### src/rtl/alu_op_issue.sv
// Decode/issue stage for RV32I OP, OP-IMM, LUI and AUIPC instructions. It feeds the ALU operands and
// the ctrl code through a two-entry skid buffer, so in_ready comes straight from a register.
module alu_op_issue #(
   parameter int data_width = 32
) (
   input  logic                  clk,
   input  logic                  rst_n,
   input  logic                  in_valid,
   output logic                  in_ready,
   input  logic [31:0]           instr,
   input  logic [data_width-1:0] pc,
   input  logic [data_width-1:0] rs1_val,
   input  logic [data_width-1:0] rs2_val,
   output logic                  out_valid,
   input  logic                  out_ready,
   output logic [data_width-1:0] alu_a,
   output logic [data_width-1:0] alu_b,
   output logic [2:0]            alu_ctrl,
   output logic [4:0]            rd,
   output logic                  we,
   output logic                  illegal,
   output logic                  err_sticky
);

   localparam int shw = $clog2(data_width);

   typedef struct packed {
      logic [data_width-1:0] a;
      logic [data_width-1:0] b;
      logic [2:0]            ctrl;
      logic [4:0]            rd;
      logic                  we;
      logic                  ill;
   } entry_t;

   typedef enum logic [1:0] {st_empty, st_one, st_two} state_t;

   logic [6:0]                   opcode;
   logic [2:0]                   f3;
   logic [6:0]                   f7;
   logic signed [11:0]           imm_i;
   logic signed [31:0]           imm_u;
   logic [data_width-1:0]        imm_i_ext;
   logic [data_width-1:0]        imm_u_ext;
   logic [data_width-1:0]        shamt_imm;
   logic [data_width-1:0]        rs2_sh;
   logic                         is_op;
   logic                         ok;
   logic [2:0]                   ctrl;
   logic [data_width-1:0]        op_a;
   logic [data_width-1:0]        op_b;
   entry_t                       dec;

   state_t state_reg;
   entry_t main_reg;
   entry_t skid_reg;
   logic   in_ready_reg;
   logic   out_valid_reg;
   logic   err_reg;
   logic   accept;
   logic   pop;

   assign opcode    = instr[6:0];
   assign f3        = instr[14:12];
   assign f7        = instr[31:25];
   assign is_op     = instr[5];
   assign imm_i     = instr[31:20];
   assign imm_u     = {instr[31:12], 12'b0};
   assign imm_i_ext = data_width'(imm_i);
   assign imm_u_ext = data_width'(imm_u);
   assign shamt_imm = data_width'(instr[24:20]);

   // the ALU shifts by the whole of b, so register shift amounts are masked here
   always_comb begin
      rs2_sh = '0;
      rs2_sh[shw-1:0] = rs2_val[shw-1:0];
   end

   always_comb begin
      ok   = 1'b0;
      ctrl = 3'b000;
      op_a = rs1_val;
      op_b = is_op ? rs2_val : imm_i_ext;
      case (opcode)
         7'b0110011, 7'b0010011: begin
            case (f3)
               3'b000: begin
                  if (!is_op || f7 == 7'b0000000) begin
                     ok = 1'b1;
                  end else if (f7 == 7'b0100000) begin
                     ok   = 1'b1;
                     ctrl = 3'b001;
                  end
               end
               3'b111: begin ctrl = 3'b010; ok = !is_op || f7 == 7'b0000000; end
               3'b110: begin ctrl = 3'b011; ok = !is_op || f7 == 7'b0000000; end
               3'b100: begin ctrl = 3'b100; ok = !is_op || f7 == 7'b0000000; end
               3'b001: begin
                  ctrl = 3'b101;
                  ok   = f7 == 7'b0000000;
                  op_b = is_op ? rs2_sh : shamt_imm;
               end
               3'b101: begin
                  ctrl = (f7 == 7'b0100000) ? 3'b111 : 3'b110;
                  ok   = f7 == 7'b0000000 || f7 == 7'b0100000;
                  op_b = is_op ? rs2_sh : shamt_imm;
               end
               default: ok = 1'b0;
            endcase
         end
         7'b0110111: begin ok = 1'b1; op_a = '0; op_b = imm_u_ext; end
         7'b0010111: begin ok = 1'b1; op_a = pc; op_b = imm_u_ext; end
         default:    ok = 1'b0;
      endcase
   end

   // illegal entries still flow through in order, with neutral operands
   always_comb begin
      dec      = '0;
      dec.a    = ok ? op_a : '0;
      dec.b    = ok ? op_b : '0;
      dec.ctrl = ok ? ctrl : 3'b000;
      dec.rd   = instr[11:7];
      dec.we   = ok && (instr[11:7] != 5'd0);
      dec.ill  = !ok;
   end

   assign accept = in_valid & in_ready_reg;
   assign pop    = out_valid_reg & out_ready;

   always_ff @(posedge clk) begin
      if (!rst_n) begin
         state_reg     <= st_empty;
         main_reg      <= '0;
         skid_reg      <= '0;
         in_ready_reg  <= 1'b0;
         out_valid_reg <= 1'b0;
         err_reg       <= 1'b0;
      end else begin
         if (pop && main_reg.ill) begin
            err_reg <= 1'b1;
         end
         case (state_reg)
            st_empty: begin
               in_ready_reg <= 1'b1;
               if (accept) begin
                  main_reg      <= dec;
                  out_valid_reg <= 1'b1;
                  state_reg     <= st_one;
               end
            end
            st_one: begin
               in_ready_reg <= 1'b1;
               if (accept && !pop) begin
                  skid_reg     <= dec;
                  state_reg    <= st_two;
                  in_ready_reg <= 1'b0;
               end else if (accept) begin
                  main_reg <= dec;
               end else if (pop) begin
                  out_valid_reg <= 1'b0;
                  state_reg     <= st_empty;
               end
            end
            st_two: begin
               if (pop) begin
                  main_reg     <= skid_reg;
                  state_reg    <= st_one;
                  in_ready_reg <= 1'b1;
               end
            end
            default: begin
               state_reg     <= st_empty;
               out_valid_reg <= 1'b0;
               in_ready_reg  <= 1'b0;
            end
         endcase
      end
   end

   assign in_ready   = in_ready_reg;
   assign out_valid  = out_valid_reg;
   assign alu_a      = main_reg.a;
   assign alu_b      = main_reg.b;
   assign alu_ctrl   = main_reg.ctrl;
   assign rd         = main_reg.rd;
   assign we         = main_reg.we;
   assign illegal    = main_reg.ill;
   assign err_sticky = err_reg;

endmodule

### config.mk
export PLATFORM = ihp-sg13g2
export DESIGN_NAME = alu_op_issue
export DESIGN_NICKNAME = d
export VERILOG_FILES = /design/src/rtl/alu_op_issue.sv
export SDC_FILE = /design/constraint.sdc
export NUM_CORES = 1
export LEC_CHECK = 0
export ABC_AREA = 1
export BUFFER_PORTS_ARGS = -buffer_cell sg13g2_buf_2
export CORE_ASPECT_RATIO = 0.75
export CORE_MARGIN = 24
export CORE_UTILIZATION = 55
export DETAILED_ROUTE_END_ITERATION = 8
export PLACE_DENSITY = 0.93
export SLEW_MARGIN = 20
export SYNTH_ARGS = -nofsm -noshare
export SYNTH_HDL_FRONTEND = slang
export SYNTH_SLANG_ARGS = --single-unit
### constraint.sdc
create_clock -name clk -period 1.5 [get_ports clk]
set_clock_uncertainty 0.15 [all_clocks]
set_input_delay 0.15 -clock clk [delete_from_list [all_inputs] [get_ports clk]]
set_output_delay 0.15 -clock clk [all_outputs]
set_load 0.05 [all_outputs]
# == Word level (Yosys, flattened, before mapping) ==
# Cells that the tools add are included.
# word_totals
inputBits,132
word_cells,94
ff_bits,153
out_inout_bits,77
# op_classes
n_eq_ne,19
bitwise,3
n_mux,35
reduce_logical,21
# op_table
operator,count
$mux W74,3
$pmux W74 S3,1
$mux W32,4
$pmux W32 S2,2
$eq A7 B6 Y1 const B,3
$pmux W3 S6,1
$eq A7 B5 Y1 const B,2
$eq A3 B3 Y1 const B,4
$mux W1,11
$mux W2,5
$ne A2 B2 Y1 const B,5
$logic_not A7 Y1,1
$mux W3,2
$ne A3 B3 Y1 const B,2
$pmux W1 S3,2
$pmux W2 S3,1
$reduce_or A2 Y1,3
$mux W5,1
$reduce_and A5 Y1,1
$reduce_bool A5 Y1,1
$pmux W1 S4,1
$reduce_and A4 Y1,1
$eq A3 B1 Y1 const B,1
$logic_and A1 B1 Y1,3
13 further kinds,17

# == Depth between registers and ports, before layout ==
# Gate-level depths: netlist of the first run.
# depth
word_depth,9
mapped_depth,14

# == Worst setup path before layout of the first run ==
# Ideal clock, no wire load.
# synth_path
kind,register to register
startpoint,"reg out_valid_reg, in the netlist out_valid"
endpoint,"reg main_reg, in the netlist alu_ctrl[1]"
path_slack_ns,0.056
stages_incl_launch_ff,12
period_less_slack_ns,1.444
arrival_ns,1.170
path_buffers,3
setup_ns,0.124
required_time_ns,1.226
path_cell_list,dfrbpq_1 -> nand2_1 -> inv_1 -> nor2_1 -> inv_1 -> a22oi_1 -> a21oi_1 -> buf_4 -> buf_4 -> buf_8 -> o21ai_1 -> a21oi_1
# synth_between
elab_chain_len,5
# synth_rtl
item,line_no,text
start: declaration,58,logic out_valid_reg;
start signal: assignment,137,out_valid_reg <= 1'b0;
start signal: assignment,148,out_valid_reg <= 1'b1;
start signal: assignment,161,out_valid_reg <= 1'b0;
$and A1 B1 Y1 *,129,assign pop = out_valid_reg & out_ready;
$logic_not A1 Y1,154,if (accept && !pop) begin
$logic_and A1 B1 Y1,154,
$ne A2 B2 Y1 (no source line),n/a,
$reduce_and A3 Y1 (no source line) *,n/a,
end signal: assignment,167,main_reg <= skid_reg;
end: declaration,55,entry_t main_reg;
# Every way passes the cells marked *; elsewhere a longest branch is shown, timed or not.
# A chain may end at the register's enable or synchronous reset.

# == Worst setup path after layout of the first run ==
# layout_path
startpoint,reg state_reg[1]
endpoint,"reg main_reg, in the netlist alu_a[27]"
# layout_between
elab_chain_len,3
# layout_rtl
item,line_no,text
start: declaration,54,state_t state_reg;
start signal: assignment,133,state_reg <= st_empty;
start signal: assignment,149,state_reg <= st_one;
start signal: assignment,156,state_reg <= st_two;
$eq A2 B2 Y1 (tied with other cells),143,case (state_reg)
$ne A2 B2 Y1 (no source line) / $reduce_bool A3 Y1 (equally long branches),n/a,
$reduce_and A3 Y1 (no source line),n/a,
# Several ways; a longest one is shown, not always the timed one.

==> impl_metrics.tcl, run 1 <==
set metrics [dict create \
    dp.final_hpwl_mm 31.3 \
    clock_latency_ps 370 \
    synth_top_cell_by_area "dfrbpq_1" \
    worstPathCellList "inv_2 -> nor2_2 -> inv_4 -> nor2_2 -> inv_2 -> a22oi_1 -> a21oi_2 -> buf_8 -> buf_8 -> buf_8 -> o21ai_1 -> a21oi_2" \
    grt_start_max_net_pins 17 \
    hold_violations 3 \
    coreArea_um2 26700 \
    synth_ff_type "dfrbpq_1" \
    p_leak_nw 487 \
    slowest_delay_ps 190 \
    finalNonFillerCells 1653 \
    ant_nets 0 \
    ys_types 25 \
    netlist_area_um2 15100 \
    dieArea_um2 45900 \
    num-nets-final 1780 \
    maxCapViolations 0 \
    whs_ps -49.1 \
    violations "negative hold slack, max-fanout violations, negative setup slack" \
    p_per_area_nw_per_um2 558 \
    fin_ws_ps -58.0 \
    synth.top_cells.by_area "dfrbpq_1 (50%), o21ai_1 (11%), a21oi_1 (11%)" \
    ys_seq_area_frac 0.496 \
    grtUsageTotal 0.126 \
    grt_pass1_wl_mm 66.7 \
    arrival_ps 1650 \
    path_max_fanout 8 \
    status "finished, violations left" \
    fillerInstances 908 \
    crit_path_end_kind "flop" \
    switchingPower_mw 2.63 \
    rows 37 \
    largest_reg_flops 74 \
    drtIter0Drc 1091 \
    setup_violations 39 \
    power_frac_seq 0.488 \
    peakVddDrop_mv 8.16 \
    fin_crit_sh 1.04 \
    finalWeightedCongestion 0.592 \
    switching_share 0.211 \
    diodes 0 \
    cts_tree "built" \
    crit_slowest_cell "dfrbpq_1" \
    timing.setup.tns_ps -648 \
    vias 9970 \
    num_io_pins 209 \
    totalWireLength_mm 46.5 \
    rsz0062_at_grt "true" \
    clk_pin_slew_ps 30 \
    yosys_warnings 1 \
    tightest_slew_ps 212 \
    r2r_slack_ps -60 \
    clockBufferDepth 3 \
    p_int_mw 9.85 \
    viasPerCell 6.03 \
    placed_cells 1488 \
    htreeDepth 5 \
    wl_per_cell_um 28.1 \
    yosys.area.top_type_share 0.496 \
    max_freq_mhz 642 \
    port-buffer-count 208 \
    pwr-share-comb 0.143 \
    tap_cells 0 \
    fin_area_um2 22400 \
    root_buffer "buf_8" \
    dpl-instance-area_um2 18900 \
    crit_top_cell "buf_8" \
    period_minus_slack_ps 1560 \
    dr.pass1.iters 5 \
    yosys-top-cells-count "o21ai_1 (184), a21oi_1 (183), nand2_1 (155), dfrbpq_1 (153), nor2_1 (117)" \
    wl_metal2_mm 23.4 \
    die_y_um 192 \
    seq_area_um2 7500 \
    syn_area_per_cell_um2 14.4 \
    wl_metal3_mm 18.9 \
    slew_headroom 0.915 \
    synth_most_common_cell "o21ai_1" \
    p_clk_frac 0.369 \
    critPathKind "flop to flop" \
    drv_fanout 1 \
    drive_above_1_share 0.220 \
    fp.dieW_um 239 \
    grt_pass1_vias 9409 \
    routed-wl-metal4_mm 4.15 \
    grt_overflow 0 \
    hp-class "input pin to flop" \
    syn_inst 1051 \
    cp-start-kind "flop" \
    multi_input_area_um2 6430 \
    numCtsBuffers 49 \
    antenna_found_initial 0 \
    cp_data_required_time_ps 1590 \
    initial_core_util 0.566 \
    cts.sinks 153 \
    syn2layout_area_growth_pct 47.8 \
    ys_seq_elements 153 \
    slew_violations 0 \
    drc 0 \
]
==> power by group through the flow <==
| stage | Clock (mW) | Combinational, mW | Sequential [mW] |
|---|---|---|---|
| global route | 4.81 | 1.91 | 6.10 |
| finish | 4.60 | 1.79 | 6.08 |
| floorplan | 0 | 0.580 | 6.42 |
| global placement | 0 | 1.45 | 6.11 |
| CTS | 4.58 | 1.63 | 6.08 |
| detailed placement | 0 | 1.48 | 6.12 |
==> timing repair <==
item                                   in CTS  in global routing
gates resized for setup                     9                 44
pin swaps                                   1                 24
hold buffers                               94                 14
gates cloned                                0                  0
endpoints found under the hold margin     120                 27
setup buffers                               1                 15
setup endpoints to repair                  56                140
==> critical path, delay by kind of cell (launching register included) <==
kind | cells | cell delay (ps)
flops | 1 | 190
buf+inv | 6 | 440
compound gates | 4 | 460
simple gates | 2 | 190
==> metal layers <==
layer	global-route usage	part of all wire	up-vias
Metal2	0.329	0.50	4582
Metal5	0	0.0024	-
Metal1	-	-	4683
Metal4	0.00690	0.089	14
Metal3	0.185	0.41	691
==> placed cells by master (no fill, tap or decap) <==
master	instances
buf_2	237
o21ai_1	184
a21oi_1	176
nand2_1	154
tiehi	153
dfrbpq_1	152
nor2_1	115
buf_1	114
dlygate4sd3_1	93
inv_1	72
buf_8	57
nand4_1	22
a21o_1	21
buf_16	18
nor2b_1	15
nor2_2	14
buf_4	14
nand3_1	8
a21oi_2	7
nand2_2	6
mux2_1	5
inv_2	4
nor3_1	3
nand2b_1	2
inv_4	2
a22oi_1	1
inv_8	1
nor2b_2	1
nor3_2	1
dfrbpq_2	1
==> logic make-up after synthesis <==
logic type / share of synthesized area
simple gates: 0.177
buf+inv: 0.0821
compound gates: 0.239
mux: 0.00600
other cells: 0.000480
flops: 0.496
==> metrics by stage <==
stage / power (mW) / setup slack [ps] / hold slack, ps / util
2_1_floorplan: 7.00 / 55.9 / 119 / -
3_3_place_gp: 7.56 / -36.0 / 132 / 0.707
3_5_place_dp: 7.60 / -103 / 148 / 0.707
4_1_cts: 12.3 / 0.384 / 1.61 / 0.824
5_1_grt: 12.8 / -119 / 3.24 / 0.837
6_report: 12.5 / -58.0 / -49.1 / 0.837
==> final timing paths <==
| check | start | end | depth (start not counted) |
|---|---|---|---|
| max | state_reg[1]$_SDFFE_PN0P_ | alu_a[27]$_SDFFE_PN0P_ | 12 |
| min | rs1_val[0] | alu_a[0]$_SDFFE_PN0P_ | 5 |
| max reg2reg | state_reg[1]$_SDFFE_PN0P_ | alu_a[27]$_SDFFE_PN0P_ | 12 |
| min reg2reg | skid_reg[2]$_SDFFE_PN0P_ | skid_reg[2]$_SDFFE_PN0P_ | 2 |
==> final cells by class <==
type,instances,area share
Clock buffer,49,0.0673
Clock inverter,7,0.00170
Inverter,72,0.0189
Multi-Input combinational cell,735,0.288
Sequential cell,153,0.335
Tie cell,153,0.0497
Timing Repair Buffer,484,0.240
No activity file was read; power rests on OpenSTA's default activity.
==> inputs of run 2 (changes only) <==
--- a/config.mk
+++ b/config.mk
@@ -12,6 +12,7 @@
 export CORE_UTILIZATION = 55
 export DETAILED_ROUTE_END_ITERATION = 8
 export PLACE_DENSITY = 0.93
+export SKIP_CTS_REPAIR_TIMING = 1
 export SLEW_MARGIN = 20
 export SYNTH_ARGS = -nofsm -noshare
 export SYNTH_HDL_FRONTEND = slang
==> run 2 against run 1 <==
  * The run ends with max-fanout violations, negative setup slack unresolved
  * Global-route usage shrank 1.4 points
  * Combinational power barely moved
  * Critical path depth is 1 higher
  * Maximum frequency up 1.1%
  * Die area did not move
  * Utilization decreased by 0.55 points
  * Power shrank 0.36%
  * Highest routed layer unchanged
  * Sequential cell count stayed put
  * Final area fell by 0.66%
==> impl_metrics.tcl, run 2 (synthesis results as in run 1) <==
set metrics [dict create \
    hold_violations 0 \
    htreeDepth 5 \
    ant_nets 0 \
    arrival_ps 1620 \
    drv_fanout 1 \
    max_freq_mhz 649 \
    peakVddDrop_mv 8.75 \
    violations "max-fanout violations, negative setup slack" \
    dpl-instance-area_um2 18900 \
    die_y_um 192 \
    initial_core_util 0.566 \
    slew_violations 0 \
    pre_cts_slack_ps -103 \
    critPathKind "flop to flop" \
    slew_headroom 0.910 \
    grt.metal4_usage 0.00499 \
    grt_pass1_wl_mm 59.9 \
    totalWireLength_mm 45.5 \
    dp.final_hpwl_mm 31.3 \
    cts.sinks 153 \
    p_leak_nw 490 \
    cp_data_required_time_ps 1580 \
    port-buffer-count 208 \
    clock_latency_ps 370 \
    num-nets-final 1772 \
    status "finished, violations left" \
    crit_slowest_cell "dfrbpq_1" \
    clockBufferDepth 3 \
    coreArea_um2 26700 \
    grt.metal3_usage 0.178 \
    cp-start-kind "flop" \
    dieArea_um2 45900 \
    drive_above_1_share 0.218 \
    fin_crit_sh 1.03 \
    finalWeightedCongestion 0.592 \
    numCtsBuffers 49 \
    largest_reg_flops 74 \
    crit_path_end_kind "flop" \
    metal2_usage 0.277 \
    tightest_slew_ps 226 \
    fin_area_um2 22200 \
    busiest_layer "Metal2" \
    setup_violations 2 \
    syn2layout_area_growth_pct 46.9 \
    crit_family "buffers and inverters" \
    slowest_delay_ps 190 \
    drtIter0Drc 1113 \
    grtUsageTotal 0.112 \
    fin_ws_ps -41.1 \
    num_io_pins 209 \
    wl_per_cell_um 27.6 \
    viasPerCell 5.98 \
    dr.pass1.iters 5 \
    drc 0 \
    p_per_area_nw_per_um2 560 \
    hp-class "input pin to flop" \
    grt_start_max_net_pins 17 \
    antenna_found_initial 0 \
    grt_overflow 0 \
    crit_buf_inv 7 \
    path_max_fanout 8 \
    grt_pass1_vias 8842 \
    period_minus_slack_ps 1540 \
    root_buffer "buf_8" \
    worstPathCellList "inv_2 -> nor2_2 -> inv_4 -> nor2_2 -> inv_2 -> a22oi_1 -> a21oi_2 -> buf_8 -> inv_8 -> buf_1 -> buf_8 -> a21oi_1 -> a21oi_1" \
    final_common_cell "buf_2" \
    clk_pin_slew_ps 30 \
    fp.dieW_um 239 \
    diodes 0 \
    mostFrequentLayoutCells "buf_2 (242), o21ai_1 (184), a21oi_1 (177)" \
    rsz0062_at_grt "true" \
    maxCapViolations 0 \
    vias 9841 \
    rows 37 \
    tap_cells 0 \
    cts_tree "built" \
]
[run 2: cell count changes in the layout (fill, tap and decap cells not counted), sizes merged]
cell,change
dlygate4sd3,-4
buf,-4
[run 2: final cells by class]
| class | count | area (um^2) |
|---|---|---|
| Clock buffer | 49 | 1500 |
| Clock inverter | 7 | 38.1 |
| Fill cell | 930 | 4510 |
| Inverter | 72 | 419 |
| Multi-Input combinational cell | 735 | 6420 |
| Sequential cell | 153 | 7500 |
| Tie cell | 153 | 1110 |
| Timing Repair Buffer | 476 | 5230 |
[run 2: path summary, 6_finish.rpt]
check / slack, ps / to / startpoint / depth (start not counted)
worst min register to register: 150 / skid_reg[2]$_SDFFE_PN0P_ / skid_reg[2]$_SDFFE_PN0P_ / 2
worst min-delay path: 3 / alu_b[6]$_SDFFE_PN0P_ / rs2_val[6] / 5
worst max-delay path: -40 / alu_a[10]$_SDFFE_PN0P_ / state_reg[1]$_SDFFE_PN0P_ / 13
worst max register to register: -40 / alu_a[10]$_SDFFE_PN0P_ / state_reg[1]$_SDFFE_PN0P_ / 13
[run 2: layer usage]
metal / routed length, um / vias to the layer above
Metal5: 112 / -
Metal3: 18600 / 649
Metal4: 4120 / 16
Metal1: - / 4676
Metal2: 22600 / 4500
[run 2: worst reg2reg max path, delay by kind of cell (launching register included)]
| kind | cells | stage delay, ps |
|---|---|---|
| DFF | 1 | 190 |
| and+or+nand+nor | 2 | 190 |
| buffers and inverters | 7 | 520 |
| AOI/OAI and AO/OA | 4 | 360 |
[run 2: metrics by stage]
step	instances	power (mW)	utilization	hold WS, ps	setup TNS, ps
2_1_floorplan	1203	7.00	-	119	0
3_3_place_gp	1488	7.56	0.707	132	-103
3_5_place_dp	1488	7.60	0.707	148	-2840
4_1_cts	1544	12.2	0.765	-186	-828
5_1_grt	1645	12.8	0.831	-1.27	-5050
6_report	1645	12.4	0.831	2.62	-50.4
[run 2: where the power goes]
part | switching (mW) | total (mW) | internal, mW
combinational | 1.07 | 1.76 | 0.695
clock | 1.41 | 4.58 | 3.17
sequential | 0.125 | 6.09 | 5.96
total | 2.60 | 12.4 | 9.83
==> inputs of run 3 (changes only) <==
--- a/config.mk
+++ b/config.mk
@@ -9,9 +9,10 @@
 export BUFFER_PORTS_ARGS = -buffer_cell sg13g2_buf_2
 export CORE_ASPECT_RATIO = 0.75
 export CORE_MARGIN = 24
-export CORE_UTILIZATION = 55
+export CORE_UTILIZATION = 40
 export DETAILED_ROUTE_END_ITERATION = 8
-export PLACE_DENSITY = 0.93
+export PLACE_DENSITY = 0.73
+export SETUP_SLACK_MARGIN = 0.1
 export SKIP_CTS_REPAIR_TIMING = 1
 export SLEW_MARGIN = 20
 export SYNTH_ARGS = -nofsm -noshare
==> run 3 against run 2 <==
  * Clock power is essentially flat
  * The flow finishes with violations (max-fanout violations)
  * Final area rose by 2.5%
  * Combinational power increased by 3%
  * Worst setup slack better by 120 ps
  * Final cell count up 1.7%
  * Sequential share of layout area fell by 0.81 points
  * Critical endpoint is now out_valid
==> impl_metrics.tcl, run 3 (synthesis results as in run 1) <==
set metrics [dict create \
    r2r-end "alu_b[7]$_SDFFE_PN0P_" \
    path_max_fanout 3 \
    hold_violations 0 \
    slowest_delay_ps 200 \
    crit_top_cell "buf_1" \
    peakVddDrop_mv 17.1 \
    hp-class "input pin to flop" \
    fin_crit_sh 0.950 \
    r2r_slack_ps 70 \
    crit_path_end_kind "output pin" \
    final_util 0.625 \
    fillerInstances 1904 \
    crit_family "buffers and inverters" \
    vias 9189 \
    grt_start_max_net_pins 17 \
    switching_share 0.207 \
    regToRegStartpoint "state_reg[1]$_SDFFE_PN0P_" \
    drive_above_1_share 0.233 \
    dr.pass1.iters 6 \
    mostFrequentLayoutCells "buf_2 (245), o21ai_1 (184), a21oi_1 (170)" \
    grt_pass1_vias 8711 \
    grtUsageTotal 0.0882 \
    dp.final_hpwl_mm 32.7 \
    finalNonFillerCells 1673 \
    port-buffer-count 208 \
    slew_violations 0 \
    finalWeightedCongestion 0.573 \
    period_minus_slack_ps 1430 \
    pwr-share-comb 0.146 \
    final_common_cell "buf_2" \
    syn2layout_area_growth_pct 50.6 \
    p_clk_frac 0.367 \
    coreArea_um2 36400 \
    crit_buf_inv 7 \
    status "finished, violations left" \
    num-nets-final 1800 \
    worstPathCellList "buf_1 -> buf_1 -> buf_1 -> buf_1 -> buf_1 -> buf_1 -> buf_2" \
    root_buffer "buf_8" \
    viasPerCell 5.49 \
    max_freq_mhz 702 \
    top_layer_used "Metal5" \
    maxCapViolations 0 \
    dieArea_um2 59000 \
    wl_per_cell_um 26.1 \
    arrival_ps 1130 \
    seq_area_um2 7500 \
    cp_data_required_time_ps 1200 \
    multi_input_area_um2 6460 \
    drv_fanout 1 \
    grt_pass1_wl_mm 60.5 \
    tap_cells 0 \
    timing.setup.tns_ps 0 \
    violations "max-fanout violations" \
    drc 0 \
    antenna_found_initial 0 \
    clockBufferDepth 3 \
    clock_latency_ps 370 \
    initial_core_util 0.415 \
    diodes 0 \
    htreeDepth 5 \
    power_frac_seq 0.487 \
    largest_reg_flops 74 \
    hold_path_end "alu_b[10]$_SDFFE_PN0P_" \
    rows 43 \
    numCtsBuffers 49 \
    wl_metal2_mm 21.9 \
    power_mw 12.5 \
    rsz0062_at_grt "true" \
    cts_tree "built" \
    drtIter0Drc 564 \
    grt_overflow 0 \
    p_int_mw 9.91 \
    reg2reg_depth 12 \
    tightest_slew_ps 198 \
    totalWireLength_mm 43.6 \
    routed-wl-metal4_mm 1.84 \
    cts.sinks 153 \
    setup_violations 0 \
    ant_nets 0 \
    num_io_pins 209 \
    cp-start-kind "flop" \
    slew_headroom 0.921 \
    worstHoldStart "rs2_val[10]" \
    holdPathStages 6 \
    p_per_area_nw_per_um2 549 \
    switchingPower_mw 2.59 \
    fp.dieW_um 273 \
    die_y_um 216 \
    p_leak_nw 1030 \
    clk_pin_slew_ps 30 \
    wl_metal3_mm 19.8 \
    crit_slowest_cell "dfrbpq_2" \
    placed_cells 1502 \
    whs_ps 7.59 \
    critPathKind "flop to output pin" \
]
[run 3: worst max-delay path by stage]
stage	to	cells after the start	start	slack (ps)
after global placement	alu_ctrl[1]$_SDFFE_PN0P_	14	instr[26]	-150
after floorplan	alu_ctrl[1]$_SDFFE_PN0P_	11	out_valid$_SDFFE_PN0P_	140
after CTS	alu_a[2]$_SDFFE_PN0P_	11	out_valid$_SDFFE_PN0P_	-60
after global routing	out_valid	7	out_valid$_SDFFE_PN0P_	20
after detailed placement	alu_a[26]$_SDFFE_PN0P_	14	instr[28]	-220
final	out_valid	7	out_valid$_SDFFE_PN0P_	70
[run 3: metal layers]
layer | up-vias | track usage
Metal5 | - | 0
Metal4 | 2 | 0.00122
Metal3 | 302 | 0.154
Metal2 | 4158 | 0.202
Metal1 | 4727 | -
[run 3: layout make-up]
| class | count | area share |
|---|---|---|
| clock buffer | 49 | 0.0661 |
| clock inverter | 7 | 0.00167 |
| inverter | 72 | 0.0193 |
| multi-input combinational | 735 | 0.284 |
| sequential | 153 | 0.329 |
| tie | 153 | 0.0488 |
| timing repair buffer | 504 | 0.251 |
[run 3: metrics by stage]
step                      setup WS (ps)  cell area (um^2)
after floorplan                     143             16200
after global placement             -148             18900
after detailed placement           -221             18900
after CTS                         -63.7             20500
after global routing               17.5             22800
final                              75.0             22800
[run 3: power groups by stage]
stage	registers [mW]	logic [mW]	clock network, mW
3_3_place_gp	6.12	1.45	0
5_1_grt	6.11	1.96	4.81
4_1_cts	6.08	1.47	4.63
2_1_floorplan	6.42	0.579	0
6_report	6.09	1.82	4.59
3_5_place_dp	6.13	1.46	0
[run 3: worst register-to-register path, stage by stage, from the launching register on]
cell	delay, ps
dfrbpq_1	190
inv_2	40
nor2_2	70
inv_2	50
nor2_2	80
inv_2	50
a22oi_1	130
a21oi_2	80
buf_8	120
buf_8	100
buf_8	90
o21ai_1	120
a21oi_2	50
